$ cat src/rtl/adc_frame_scheduler.sv
// adc_frame_scheduler
//   Drives the MCP3002 front end of the OFDM receiver. A free-running
//   sample tick launches one conversion on the SPI reader, and each
//   returned sample is written into a ping-pong frame buffer. Completed
//   frames are offered to the demodulator through a valid/ack handshake.
//
// Ports
//   clk_i            system clock
//   rst_i            asynchronous, active-high reset
//   enable_i         run the sample tick
//   adc_start_o      one-cycle conversion request to the MCP3002 reader
//   adc_done_i       one-cycle conversion-complete pulse
//   adc_data_i       sample, valid together with adc_done_i
//   wr_en_o          frame buffer write strobe
//   wr_addr_o        {bank, sample index}
//   wr_data_o        sample being written
//   frame_valid_o    a complete frame is waiting for the demodulator
//   frame_bank_o     bank that holds the waiting frame
//   frame_ack_i      demodulator releases the waiting frame
//   tick_miss_o      sticky: a tick arrived while a conversion was busy
//   overrun_count_o  frames dropped for lack of an ack, saturating at 255
//
// Parameter rules: CLK_FREQ/ADC_SAMPLING_FREQ >= 4, FRAME_LEN a power of two.
//
// state  | meaning
// IDLE   | waiting for the next sample tick
// START  | conversion request pulse to the reader
// WAIT   | conversion in flight, waiting for adc_done_i
// WRITE  | buffer write of the captured sample, index/bank bookkeeping

module adc_frame_scheduler #(
  parameter int CLK_FREQ          = 24_000_000,
  parameter int ADC_SAMPLING_FREQ = 48_000,
  parameter int FRAME_LEN         = 1024,
  parameter int SAMPLE_W          = 10
) (
  input  logic                          clk_i,
  input  logic                          rst_i,
  input  logic                          enable_i,
  output logic                          adc_start_o,
  input  logic                          adc_done_i,
  input  logic [SAMPLE_W-1:0]           adc_data_i,
  output logic                          wr_en_o,
  output logic [$clog2(FRAME_LEN):0]    wr_addr_o,
  output logic [SAMPLE_W-1:0]           wr_data_o,
  output logic                          frame_valid_o,
  output logic                          frame_bank_o,
  input  logic                          frame_ack_i,
  output logic                          tick_miss_o,
  output logic [7:0]                    overrun_count_o
);

  localparam int PERIOD = CLK_FREQ / ADC_SAMPLING_FREQ;
  localparam int CNT_W  = (PERIOD > 1) ? $clog2(PERIOD) : 1;
  localparam int IDX_W  = (FRAME_LEN > 1) ? $clog2(FRAME_LEN) : 1;

  typedef enum logic [1:0] {
    S_IDLE  = 2'd0,
    S_START = 2'd1,
    S_WAIT  = 2'd2,
    S_WRITE = 2'd3
  } state_t;

  state_t              state_q, state_d;
  logic [CNT_W-1:0]    cnt_q, cnt_d;
  logic [IDX_W-1:0]    idx_q, idx_d;
  logic                bank_q, bank_d;
  logic                fv_q, fv_d;
  logic                fb_q, fb_d;
  logic                miss_q, miss_d;
  logic [7:0]          ovr_q, ovr_d;
  logic [SAMPLE_W-1:0] sample_q, sample_d;

  logic tick;
  logic frame_done;

  assign tick       = enable_i && (cnt_q == CNT_W'(PERIOD - 1));
  assign frame_done = (state_q == S_WRITE) && (idx_q == IDX_W'(FRAME_LEN - 1));

  // state register
  always_ff @(posedge clk_i or posedge rst_i) begin
    if (rst_i) begin
      state_q <= S_IDLE;
    end else begin
      state_q <= state_d;
    end
  end

  // next-state logic; ticks outside IDLE are simply not taken
  always_comb begin
    state_d = state_q;
    case (state_q)
      S_IDLE:  if (tick) state_d = S_START;
      S_START: state_d = S_WAIT;
      S_WAIT:  if (adc_done_i) state_d = S_WRITE;
      S_WRITE: state_d = S_IDLE;
      default: state_d = S_IDLE;
    endcase
  end

  // outputs; address/data are forced to zero outside the write strobe
  always_comb begin
    adc_start_o     = (state_q == S_START);
    wr_en_o         = (state_q == S_WRITE);
    wr_addr_o       = '0;
    wr_data_o       = '0;
    if (state_q == S_WRITE) begin
      wr_addr_o = {bank_q, idx_q};
      wr_data_o = sample_q;
    end
    frame_valid_o   = fv_q;
    frame_bank_o    = fb_q;
    tick_miss_o     = miss_q;
    overrun_count_o = ovr_q;
  end

  // datapath next-state
  always_comb begin
    cnt_d    = cnt_q;
    idx_d    = idx_q;
    bank_d   = bank_q;
    fv_d     = fv_q;
    fb_d     = fb_q;
    miss_d   = miss_q;
    ovr_d    = ovr_q;
    sample_d = sample_q;

    if (!enable_i || tick) cnt_d = '0;
    else                   cnt_d = cnt_q + 1'b1;

    if (tick && (state_q != S_IDLE)) miss_d = 1'b1;

    if ((state_q == S_WAIT) && adc_done_i) sample_d = adc_data_i;

    if (state_q == S_WRITE) idx_d = frame_done ? '0 : idx_q + 1'b1;

    // An ack coinciding with completion frees the slot first, so the new
    // frame is handed over instead of being counted as an overrun.
    if (frame_done) begin
      if (!fv_q || frame_ack_i) begin
        fv_d   = 1'b1;
        fb_d   = bank_q;
        bank_d = ~bank_q;
      end else if (ovr_q != 8'hFF) begin
        ovr_d = ovr_q + 8'd1;
      end
    end else if (frame_ack_i) begin
      fv_d = 1'b0;
    end
  end

  always_ff @(posedge clk_i or posedge rst_i) begin
    if (rst_i) begin
      cnt_q    <= '0;
      idx_q    <= '0;
      bank_q   <= 1'b0;
      fv_q     <= 1'b0;
      fb_q     <= 1'b0;
      miss_q   <= 1'b0;
      ovr_q    <= 8'd0;
      sample_q <= '0;
    end else begin
      cnt_q    <= cnt_d;
      idx_q    <= idx_d;
      bank_q   <= bank_d;
      fv_q     <= fv_d;
      fb_q     <= fb_d;
      miss_q   <= miss_d;
      ovr_q    <= ovr_d;
      sample_q <= sample_d;
    end
  end

endmodule

$ cat config.mk
export PLATFORM = asap7
export DESIGN_NAME = adc_frame_scheduler
export DESIGN_NICKNAME = d
export VERILOG_FILES = /design/src/rtl/adc_frame_scheduler.sv
export SDC_FILE = /design/constraint.sdc
export NUM_CORES = 1
export LEC_CHECK = 0
export BUFFER_PORTS_ARGS = -buffer_cell BUFx4_ASAP7_75t_R
export CAP_MARGIN = 30
export CORE_MARGIN = 1.5
export CORE_UTILIZATION = 55
export CORNER = TC
export DETAILED_ROUTE_END_ITERATION = 10
export PLACE_DENSITY = 0.81
export SYNTH_ARGS = -nofsm -noshare
export SYNTH_HDL_FRONTEND = slang
export SYNTH_SLANG_ARGS = --single-unit
$ cat constraint.sdc
# times in ps, capacitances in fF
create_clock -name clk_i -period 360 [get_ports clk_i]
set_input_delay 54 -clock clk_i [delete_from_list [all_inputs] [get_ports clk_i]]
set_output_delay 54 -clock clk_i [all_outputs]
set_load 2 [all_outputs]
* Word-level counts from Yosys, hierarchy flattened
Index checks and enable logic that the tools add are counted.
** Storage, ports and cells
- Bits in registers :: 43
- Bits in latches :: 0
- Bits in writable memories :: 0
- ROM bits :: 0
- Output and inout port bits :: 34
- Word-level logic and storage cells :: 48
- Memories kept :: 0
** Cells by class
- Add/subtract/negate cells :: 3
- Multiply operators :: 0
- Divide/modulo/power cells :: 0
- Order comparisons :: 0
- Equality and inequality tests :: 9
- Shift-type cells :: 0
- Muxes and demuxes :: 10
- Bitwise operators :: 2
- Reduce and logical (&&, ||, !) cells :: 15
** Operators with widths (number)
- $mux 10 :: 2
- $mux 11 :: 1
- $add 10x1->10 const B :: 1
- $eq 10x10->1 const B :: 1
- $add 9x1->9 const B :: 1
- $eq 9x9->1 const B :: 1
- $mux 9 :: 1
- $add 8x1->8 const B :: 1
- $ne 8x8->1 const B :: 1
- $pmux 2 s4 :: 1
- $reduce_and 2->1 :: 3
- $eq 2x2->1 const B :: 2
- $logic_and 1x1->1 :: 4
- $mux 2 :: 2
- $ne 2x2->1 const B :: 2
- $reduce_bool 2->1 :: 2
- $mux 1 :: 3
- $reduce_and 3->1 :: 1
- $eq 2x1->1 const B :: 1
- $logic_not 1->1 :: 2
- $logic_not 2->1 :: 1
- $logic_or 1x1->1 :: 2
- $ne 2x1->1 const B :: 1
- $not 1->1 :: 2

* Depth between registers and ports, before layout
Gate-level depths: netlist of run 1.
- Depth in word-level cells :: 4
- Mapped depth :: 5
- Depth with buffers taken out :: 4

* Worst setup path after synthesis of run 1
OpenSTA, ideal clock, no wires.
- Path kind :: register to register
- Start :: register state_q[1]
- End :: register ovr_q[2] (netlist: overrun_count_o[2])
- Arrival time :: 258.8 ps
- Data required time :: 333.2 ps
- Slack :: 74.4 ps
- Stages on the path, launching flop included :: 6
- Buffers on the path :: 1
- Clock period less this slack :: 285.6 ps
- Cells stage by stage :: DFFASRHQNx1 OR5x1 OR5x1 BUFx6f OR4x1 XNOR2x1
** On the way
- Word-level cells in the longest chain between the ends :: 3
** Ends and longest elaborated chain
- start: declaration :: RTL line 64 : state_t state_q, state_d;
- start signal: assignment :: RTL line 85 : state_q <= state_d;
- $eq 2x2->1 :: RTL line 78 : assign frame_done = (state_q == S_WRITE) && (idx_q == IDX_W'(FRAME_LEN - 1));
- $logic_and 1x1->1 :: RTL line 78
- $reduce_and 3->1 (no source line)
- end signal: assignment :: RTL line 169 : ovr_q <= ovr_d;
- end: declaration :: RTL line 71 : logic [7:0] ovr_q, ovr_d;
Every way passes these cells.
A chain may end at the register's enable or synchronous reset.

* Final worst setup path of run 1
- Start :: register state_q[1]
- End :: output wr_data_o[5]
** On the way
- Word-level cells in the longest chain between the ends :: 2
** Ends and longest elaborated chain
- $eq 2x2->1 :: RTL line 107 : if (state_q == S_WRITE) begin
- $mux 10 :: RTL line 107
- end: declaration :: RTL line 45 : output logic [SAMPLE_W-1:0] wr_data_o,
Every way passes these cells.

==> results of run 1 <==
-- layout make-up --
cell class / instances / share of cell area (%)
clock buffer: 8 / 2.46
inverter: 19 / 2.13
multi-input combinational: 129 / 33.1
sequential: 43 / 41.0
tap: 54 / 3.96
tie: 43 / 4.73
timing repair buffer: 49 / 12.6
-- routing by layer --
| metal | part of all wire [%] | vias up | routed length (microns) |
|---|---|---|---|
| M2 | 37 | 1083 | 202 |
| M4 | 11 | 28 | 57 |
| M5 | 3.9 | 0 | 21 |
| M3 | 48 | 130 | 258 |
| M1 | - | 768 | - |
| M7 | 0 | - | 0 |
| M6 | 0 | 0 | 0 |
-- cell families after synthesis --
logic type | Yosys count | synth area share, %
buffers and inverters | 25 | 4.35
AOI/OAI and AO/OA | 21 | 7.28
DFF | 43 | 52.8
other | 1 | 0.142
and+or+nand+nor | 93 | 27.4
xor gates and xnor gates | 15 | 8.03
-- sequential cells by signal, indices dropped and copies added (netlist names) --
name             count
sample_q            10
idx_q               10
cnt_q                9
frame_bank_o         1
overrun_count_o      8
frame_valid_o        1
bank_q               1
state_q              2
tick_miss_o          1
-- where the power goes --
| part | switching, mW | internal, mW | total (mW) |
|---|---|---|---|
| Clock | 0.0442 | 0.0490 | 0.0932 |
| Combinational | 0.0564 | 0.0706 | 0.127 |
| Sequential | 0.0304 | 0.151 | 0.181 |
-- worst reg2reg max path, stage delays in order, from the launching register on --
cell and delay [ps]:
DFFASRHQNx1 85, OR5x1 59, OR5x1 76, OR4x1 53, XNOR2x1 14
-- worst paths after layout --
kind | from | endpoint | cells past startpoint
max | state_q[1] | wr_data_o[5] | 4
min | enable_i | cnt_q[0] | 2
max reg2reg | state_q[1] | overrun_count_o[5] | 4
min reg2reg | tick_miss_o | tick_miss_o | 1
max in group asynchronous | rst_i | sample_q[6] | 2
min in group asynchronous | rst_i | cnt_q[8] | 2
-- cells in the final DEF, fill, tap and decap left out, types with 8 or more instances in the layout --
cell         count
AND2x2           8
BUFx4           48
DFFASRHQNx1     43
INVx1           18
NAND2x1         20
NOR2x1          23
OA21x2          12
OR3x1           18
TIEHIx1         43
XOR2x2           9
-- per-stage QoR --
step | setup WS [ps] | hold WS (ps) | power (mW) | instances | utilization [%]
final | 33.4 | 21.7 | 0.401 | 345 | 73.1
after global routing | 18.7 | 16.2 | 0.415 | 345 | 73.1
after CTS | 30.0 | 20.1 | 0.403 | 345 | 73.1
after detailed placement | 58.0 | 56.6 | 0.313 | 337 | 71.3
after global placement | 62.8 | 56.1 | 0.311 | 337 | 71.3
after floorplan | 74.4 | 53.7 | 0.279 | 240 | -
==> run summary, run 1 <==
Status - finished, final reports clean
Vias/cell - 5.82
RSZ-0062 raised after global routing - false
Antenna fix cells - 0
Cell variety after synth - 25
Count leader, synth - DFFASRHQNx1
Worst-Margin Slew - 195 ps
Root buffer cell - BUFx2
Yosys top cell area share - 52.8%
M2 global-route usage - 13.8%
Fin crit period - 327 ps
Reg2reg setup slack - 57 ps
Arr. time, crit path - 273 ps
Row cnt - 27
Starting Density - 56.8%
M3 GRT Util - 11.9%
Rel. slew slack - 39.2%
Die ar. - 110 sq um
Mapped Avg Cell Area - 0.156 sq um
Clock H-tree levels - 2
Multi-input logic area - 13.2 sq um
Max Cap Violations - 0
Initial DRT Pass Iterations - 4
Post-synthesis sequential area ratio - 52.8%
Antenna Nets Post-Route - 0
Die X - 10.5 microns
Num CTS Buffers - 5
WP buf/inv - 2
Instance area at placement - 38.8 sq um
Top cell type by total area after synthesis - DFFASRHQNx1
CTS resizes - 0
Grt ovf - 0
Fin. Hold Viols - 0
Worst path cell trace - OR2x2 -> BUFx3 -> NOR2x1 -> BUFx4
Final-report max-slew violation count - 0
Peak supply drop - 2710 uV
CTS max path bufs - 2
First-pass GRT wire length - 886 microns
Share of cells above drive strength 1 - 33.7%
Final wirelength - 539 microns
Critical path type - reg -> out
Fillers - 293
Routed WL per cell - 1.56 microns
Fraction of registers with async set/reset - 100%
Post-CTS setup buffer count - 0
Slowest-stage cell, CP - DFFASRHQNx1
Mapped cell area - 30.9 sq um
CORE AREA - 54.3 sq um
Startpoint Class - flop
Maximum fanout along the worst path - 22
CTS Sinks - 43
Max Fclk - 3.06 GHz
Largest net degree at the start of global routing - 44
Input/output buffers - 48
WP data required - 306 ps
Synth Register Bits - 43
Worst Clk Skew - 5.29 ps
Vias in the first global route - 1,890
Nets - 305
Clock Latency Late Sink - 54 ps
Synth Instances - 198
Die height - 10.5 microns
DP HPWL - 414 microns
Vias - 2,009
Clock-pin slew on the worst setup and hold paths - 38 ps
Setup violations, final - 0
Min-Delay Path Class - in -> reg
Dominant synthesized flop cell - DFFASRHQNx1
Drt first-iter violations - 62
Number of remaining DRC errors - 0
CTS tree - done
CP Capture Type - primary output
Max incr delay on CP - 83 ps
Lkg Pwr - 29.5 nW
Post-route cell area - 39.7 sq um
Most frequent cells after synthesis - DFFASRHQNx1 (43), NOR2x1 (23), NAND2x1 (20), INVx1 (19), OR3x1 (18)
Area taken by flip-flops and latches - 16.3 sq um
Largest cells by area after synthesis - DFFASRHQNx1 (53%), NOR2x1 (6.5%), NAND2x1 (5.7%), OR3x1 (5.1%), XOR2x2 (4.7%)
Final period util - 90.7%
Post-CTS Hold Fix Bufs - 0
GR peak layer - M2
Synth warnings - 1
Worst path top cell family by delay - flip-flops
Pwr dens - 10,100 nW/um^2
Setup TNS - 0 ps
Placer Congestion - 0.526
Routing usage on M4 - 2.59%
Total track usage - 6.20%
Area delta synth->final - 28.8%
Boundary pin count - 49
Note: power is estimated with default switching activity, not from simulation.
==> run 2, diff against run 1 <==
==> config.mk (replaced) <==
export PLATFORM = asap7
export DESIGN_NAME = adc_frame_scheduler
export DESIGN_NICKNAME = d
export VERILOG_FILES = /design/src/rtl/adc_frame_scheduler.sv
export SDC_FILE = /design/constraint.sdc
export NUM_CORES = 1
export LEC_CHECK = 0
export CAP_MARGIN = 30
export CORE_MARGIN = 1
export CORE_UTILIZATION = 62
export CORNER = TC
export DETAILED_ROUTE_END_ITERATION = 10
export DONT_BUFFER_PORTS = 1
export PLACE_DENSITY = 0.8
export SYNTH_ARGS = -nofsm -noshare
export SYNTH_HDL_FRONTEND = slang
export SYNTH_SLANG_ARGS = --single-unit
==> run 2 against run 1 <==
Worst setup slack improved by 18 ps. Sequential power about the same. Die area decreased by 25%. Register-to-register slack about the same. Global-route usage increased by 1.7 points. Utilization increased by 1.6 points. Power decreased by 9.6%. Maximum frequency increased by 5.9%. Largest cell class unchanged. Cell count decreased by 12%. Non-clock buffer count decreased by 36.
==> run summary, run 2 (same netlist as run 1, synthesis figures left out) <==
Peak supply drop - 2550 uV (was 2710 uV)
Area taken by flip-flops and latches - 16.3 sq um (unchanged)
Clock H-tree levels - 2 (unchanged)
Min-Delay Path Class - in -> reg (unchanged)
Fin. Hold Viols - 0 (unchanged)
Status - finished, final reports clean (unchanged)
R2R depth - 4 (unchanged)
Clock-pin slew on the worst setup and hold paths - 35 ps (was 38 ps)
Final period util - 85.7% (was 90.7%)
Drt first-iter violations - 49 (was 62)
Vias - 1,855 (was 2,009)
Die X - 9.05 microns (was 10.5 microns)
Pwr dens - 10,300 nW/um^2 (was 10,100 nW/um^2)
First-pass GRT wire length - 801 microns (was 886 microns)
Die ar. - 82.0 sq um (was 110 sq um)
Setup TNS - 0 ps (unchanged)
Vias/cell - 6.08 (was 5.82)
Starting Density - 65.1% (was 56.8%)
Worst-Margin Slew - 176 ps (was 195 ps)
Max incr delay on CP - 86 ps (was 83 ps)
Dpl cells - 286 (was 337)
Hold depth - 2 (unchanged)
Routed WL per cell - 1.64 microns (was 1.56 microns)
CTS Sinks - 43 (unchanged)
RSZ-0062 raised after global routing - false (unchanged)
Area delta synth->final - 14.7% (was 28.8%)
Largest net degree at the start of global routing - 44 (unchanged)
Arr. time, crit path - 254 ps (was 273 ps)
Num CTS Buffers - 5 (unchanged)
Worst hold slack - 10.5 ps (was 21.7 ps)
WP data required - 306 ps (about the same)
Share of cells above drive strength 1 - 23.9% (was 33.7%)
Finished Layout Cells - 305 (was 345)
Row cnt - 25 (was 27)
Worst Clk Skew - 4.63 ps (was 5.29 ps)
Setup WS pre-CTS - 57.1 ps (was 58.0 ps)
Total track usage - 7.91% (was 6.20%)
Root buffer cell - BUFx2 (unchanged)
Multi-input logic area - 13.2 sq um (unchanged)
Slowest-stage cell, CP - DFFASRHQNx1 (unchanged)
Fillers - 230 (was 293)
Rel. slew slack - 45.1% (was 39.2%)
Placer Congestion - 0.560 (was 0.526)
Boundary pin count - 49 (unchanged)
Final wirelength - 499 microns (was 539 microns)
Critical path type - reg -> out (unchanged)
Antenna fix cells - 0 (unchanged)
Setup violations, final - 0 (unchanged)
CTS max path bufs - 2 (unchanged)
End-of-flow core utilization - 74.7% (was 73.1%)
Worst path cell trace - OR2x2 -> BUFx3 -> NOR2x1 (was OR2x2 -> BUFx3 -> NOR2x1 -> BUFx4)
Lkg Pwr - 21.6 nW (was 29.5 nW)
Number of remaining DRC errors - 0 (unchanged)
Startpoint Class - flop (unchanged)
Clock Latency Late Sink - 53 ps (was 54 ps)
Maximum fanout along the worst path - 22 (unchanged)
Initial DRT Pass Iterations - 3 (was 4)
DP HPWL - 371 microns (was 414 microns)
Vias in the first global route - 1,774 (was 1,890)
CTS tree - done (unchanged)
Input/output buffers - 0 (was 48)
Final-report max-slew violation count - 0 (unchanged)
Nets - 269 (was 305)
Fin crit period - 308 ps (was 327 ps)
Antenna Nets Post-Route - 0 (unchanged)
Max Cap Violations - 0 (unchanged)
Grt ovf - 0 (unchanged)
Worst Slack Setup Final - 51.6 ps (was 33.4 ps)
Top flop regs - idx_q: 10 flops, sample_q: 10 flops, cnt_q: 9 flops (unchanged)
CTS resizes - 0 (unchanged)
CP Capture Type - primary output (unchanged)
Max Fclk - 3.24 GHz (was 3.06 GHz)
CORE AREA - 47.4 sq um (was 54.3 sq um)
Die height - 9.05 microns (was 10.5 microns)
Commonest cells after routing, fill and taps aside - DFFASRHQNx1 (43), TIEHIx1 (43), NOR2x1 (23) (was BUFx4 (48), DFFASRHQNx1 (43), TIEHIx1 (43))
run 2: per-stage QoR:
step	power, mW	area [sq um]
after floorplan	0.279	32.7
after global placement	0.285	33.8
after detailed placement	0.288	33.8
after CTS	0.364	35.0
after global routing	0.376	35.4
final	0.363	35.4
run 2: worst max-delay path: cells and delay by family, from the launching register on:
kind                   cells  cell delay [ps]
buffers and inverters      1               45
flip-flops                 1               86
AND/OR/NAND/NOR            2               66
run 2: area by class of cell:
type                    count  share of cell area, %
clock buffers               8                   2.22
well taps                  50                   4.12
flip-flops and latches     43                   46.0
inverters                  19                   2.35
tie cells                  43                   5.31
repair buffers             13                   2.76
multi-input cells         129                   37.2
run 2: worst paths after layout:
kind                              from                 end  slack, ps
setup / recovery            state_q[1]        wr_data_o[1]         52
hold / removal             frame_ack_i       frame_valid_o         10
setup reg to reg            state_q[1]  overrun_count_o[5]         56
hold reg to reg            tick_miss_o         tick_miss_o         55
max in group asynchronous        rst_i         sample_q[6]        305
min in group asynchronous        rst_i  overrun_count_o[2]         19
run 2: metal layers:
metal | part of all wire, % | GRT usage (%) | routed length (microns) | vias up
M1 | - | - | - | 696
M2 | 32 | 16.3 | 160 | 1008
M5 | 6.0 | 3.41 | 30 | 0
M6 | 0 | 0 | 0 | 0
M7 | 0 | 0 | 0 | -
M3 | 51 | 15.8 | 254 | 116
M4 | 11 | 3.57 | 54 | 35
run 2: what timing repair did:
action / in CTS / in global routing
setup buffers: 0 / 0
hold buffers: 6 / 5
hold endpoints to repair: 7 / 5
run 2: power breakdown:
part	internal, mW	total (mW)	leakage [nW]	switching (mW)
Clock	0.0354	0.0767	0.887	0.0413
Sequential	0.151	0.182	7.27	0.0306
Combinational	0.0516	0.105	13.5	0.0531
==> run 3, diff against run 2 <==
--- a/config.mk
+++ b/config.mk
@@ -11,7 +11,8 @@
 export CORNER = TC
 export DETAILED_ROUTE_END_ITERATION = 10
 export DONT_BUFFER_PORTS = 1
-export PLACE_DENSITY = 0.8
+export PLACE_DENSITY_LB_ADDON = 0.08
+export SETUP_SLACK_MARGIN = 5.0
 export SYNTH_ARGS = -nofsm -noshare
 export SYNTH_HDL_FRONTEND = slang
 export SYNTH_SLANG_ARGS = --single-unit
==> run 3 against run 2 <==
First-iteration DRC count down 24%. Sequential share of layout area up 0.36 points. Combinational power about the same. Critical path type unchanged. Highest routed layer unchanged.
==> run summary, run 3 (same netlist as run 1, synthesis figures left out) <==
Rel. slew slack - 44.9% (was 45.1%)
Final wirelength - 518 microns (was 499 microns)
Row cnt - 25 (unchanged)
Largest net degree at the start of global routing - 44 (unchanged)
Vias in the first global route - 1,817 (was 1,774)
WP data required - 306 ps (about the same)
Die ar. - 82.0 sq um (unchanged)
Fillers - 227 (was 230)
RSZ-0062 raised after global routing - false (unchanged)
CTS max path bufs - 2 (unchanged)
Peak supply drop - 2520 uV (was 2550 uV)
Top flop regs - idx_q: 10 flops, sample_q: 10 flops, cnt_q: 9 flops (unchanged)
Commonest cells after routing, fill and taps aside - DFFASRHQNx1 (43), TIEHIx1 (43), NOR2x1 (23) (unchanged)
Share of cells above drive strength 1 - 23.6% (was 23.9%)
Vias/cell - 6.18 (was 6.08)
CORE AREA - 47.4 sq um (unchanged)
Lkg Pwr - 21.2 nW (was 21.6 nW)
Hold_sp - frame_ack_i (unchanged)
M3 GRT Util - 16.5% (was 15.8%)
Multi-input logic area - 13.2 sq um (unchanged)
CTS Sinks - 43 (unchanged)
Final period util - 85.5% (was 85.7%)
Critical path type - reg -> out (unchanged)
Grt ovf - 0 (unchanged)
Max Fclk - 3.25 GHz (was 3.24 GHz)
Drt first-iter violations - 37 (was 49)
Post-CTS setup buffer count - 0 (unchanged)
Reg power frac - 52.4% (was 50.0%)
WP buf/inv - 1 (unchanged)
RR Startpoint - state_q[1] (unchanged)
Total track usage - 8.14% (was 7.91%)
R2R depth - 4 (unchanged)
Antenna fix cells - 0 (unchanged)
Area taken by flip-flops and latches - 16.3 sq um (unchanged)
Setup violations, final - 0 (unchanged)
Startpoint Class - flop (unchanged)
Num CTS Buffers - 5 (unchanged)
First-pass GRT wire length - 820 microns (was 801 microns)
WL M2 - 169 microns (was 160 microns)
Fin. Hold Viols - 0 (unchanged)
Worst path depth - 3 (unchanged)
Max incr delay on CP - 85 ps (was 86 ps)
CP Capture Type - primary output (unchanged)
Maximum fanout along the worst path - 22 (unchanged)
Status - finished, final reports clean (unchanged)
DP HPWL - 389 microns (was 371 microns)
Comb power frac - 30.3% (was 28.8%)
Worst-Margin Slew - 176 ps (about the same)
Input/output buffers - 0 (unchanged)
Placer Congestion - 0.559 (was 0.560)
Min-Delay Path Class - in -> reg (unchanged)
Crit path from - state_q[1] (unchanged)
Number of remaining DRC errors - 0 (unchanged)
Nets - 269 (unchanged)
Setup TNS - 0 ps (unchanged)
CTS resizes - 0 (unchanged)
Fin crit period - 308 ps (about the same)
P_int - 0.221 mW (was 0.238 mW)
Clock Power Share - 17.3% (was 21.1%)
M2 global-route usage - 16.5% (was 16.3%)
Clock H-tree levels - 2 (unchanged)
Worst path cell trace - OR2x2 -> BUFx3 -> NOR2x1 (unchanged)
Arr. time, crit path - 254 ps (about the same)
Pwr dens - 9860 nW/um^2 (was 10,300 nW/um^2)
GR peak layer - M3 (was M2)
Vias - 1,879 (was 1,855)
Boundary pin count - 49 (unchanged)
Worst Clk Skew - 5.29 ps (was 4.63 ps)
Final-report max-slew violation count - 0 (unchanged)
Worst path top cell family by delay - flip-flops (unchanged)
Slowest-stage cell, CP - DFFASRHQNx1 (unchanged)
Hold depth - 2 (unchanged)
Routing usage on M4 - 3.57% (unchanged)
Antenna Nets Post-Route - 0 (unchanged)
Starting Density - 65.1% (unchanged)
Clock Latency Late Sink - 54 ps (was 53 ps)
Die X - 9.05 microns (unchanged)
Initial DRT Pass Iterations - 2 (was 3)
Sw frac - 36.3% (was 34.4%)
End-of-flow core utilization - 74.1% (was 74.7%)
Die height - 9.05 microns (unchanged)
Routed WL per cell - 1.70 microns (was 1.64 microns)
Area delta synth->final - 13.8% (was 14.7%)
Max Cap Violations - 0 (unchanged)
Clock-pin slew on the worst setup and hold paths - 37 ps (was 35 ps)
M4 Wirelength - 60 microns (was 54 microns)
Tot Pwr - 0.346 mW (was 0.363 mW)
Net Sw Power - 0.126 mW (was 0.125 mW)
Routed length on M3 - 260 microns (was 254 microns)
CTS tree - done (unchanged)
Root buffer cell - BUFx2 (unchanged)
[run 3: cell types whose count changed in the layout (fill, tap and decap cells not counted)]
cell and change:
INVx3 +1, BUFx8 -2
[run 3: stage by stage]
stage / std cells / area (sq um) / setup WS (ps) / hold WS, ps
global route: 304 / 35.1 / 39.8 / 4.23
detailed placement: 286 / 33.8 / 57.8 / 57.3
global placement: 286 / 33.8 / 62.1 / 57.6
finish: 304 / 35.1 / 52.0 / 7.53
CTS: 304 / 35.1 / 51.0 / 6.86
floorplan: 240 / 32.7 / 74.4 / 53.7
[run 3: power by group through the flow]
stage	clock [mW]	combinational (mW)	sequential [mW]
final	0.0598	0.105	0.181
after global routing	0.0646	0.110	0.183
after CTS	0.0611	0.106	0.181
after detailed placement	0	0.103	0.186
after global placement	0	0.101	0.184
after floorplan	0	0.0972	0.182
[run 3: per-layer routing]
layer / up-vias / part of all wire, %
M1: 698 / -
M5: 0 / 5.4
M6: 0 / 0
M2: 1027 / 33
M4: 29 / 12
M3: 125 / 50
M7: - / 0
[run 3: layout make-up]
class                   instances  area share, %
tie cells                      43           5.35
multi-input cells             129           37.5
flip-flops and latches         43           46.4
clock inverters                 1          0.208
well taps                      50           4.15
repair buffers                 13           2.78
clock buffers                   6           1.25
inverters                      19           2.37
[run 3: timing repair]
item	CTS	global route
endpoints found under the hold margin	12	0
hold buffers	11	0
endpoints found under the setup margin	0	0
[run 3: worst paths after layout]
kind | endpoint | slack [ps]
min reg2reg | tick_miss_o | 56
max reg2reg | overrun_count_o[2] | 56
max in group asynchronous | idx_q[6] | 307
min | frame_valid_o | 8
max | wr_data_o[2] | 52
min in group asynchronous | overrun_count_o[0] | 19
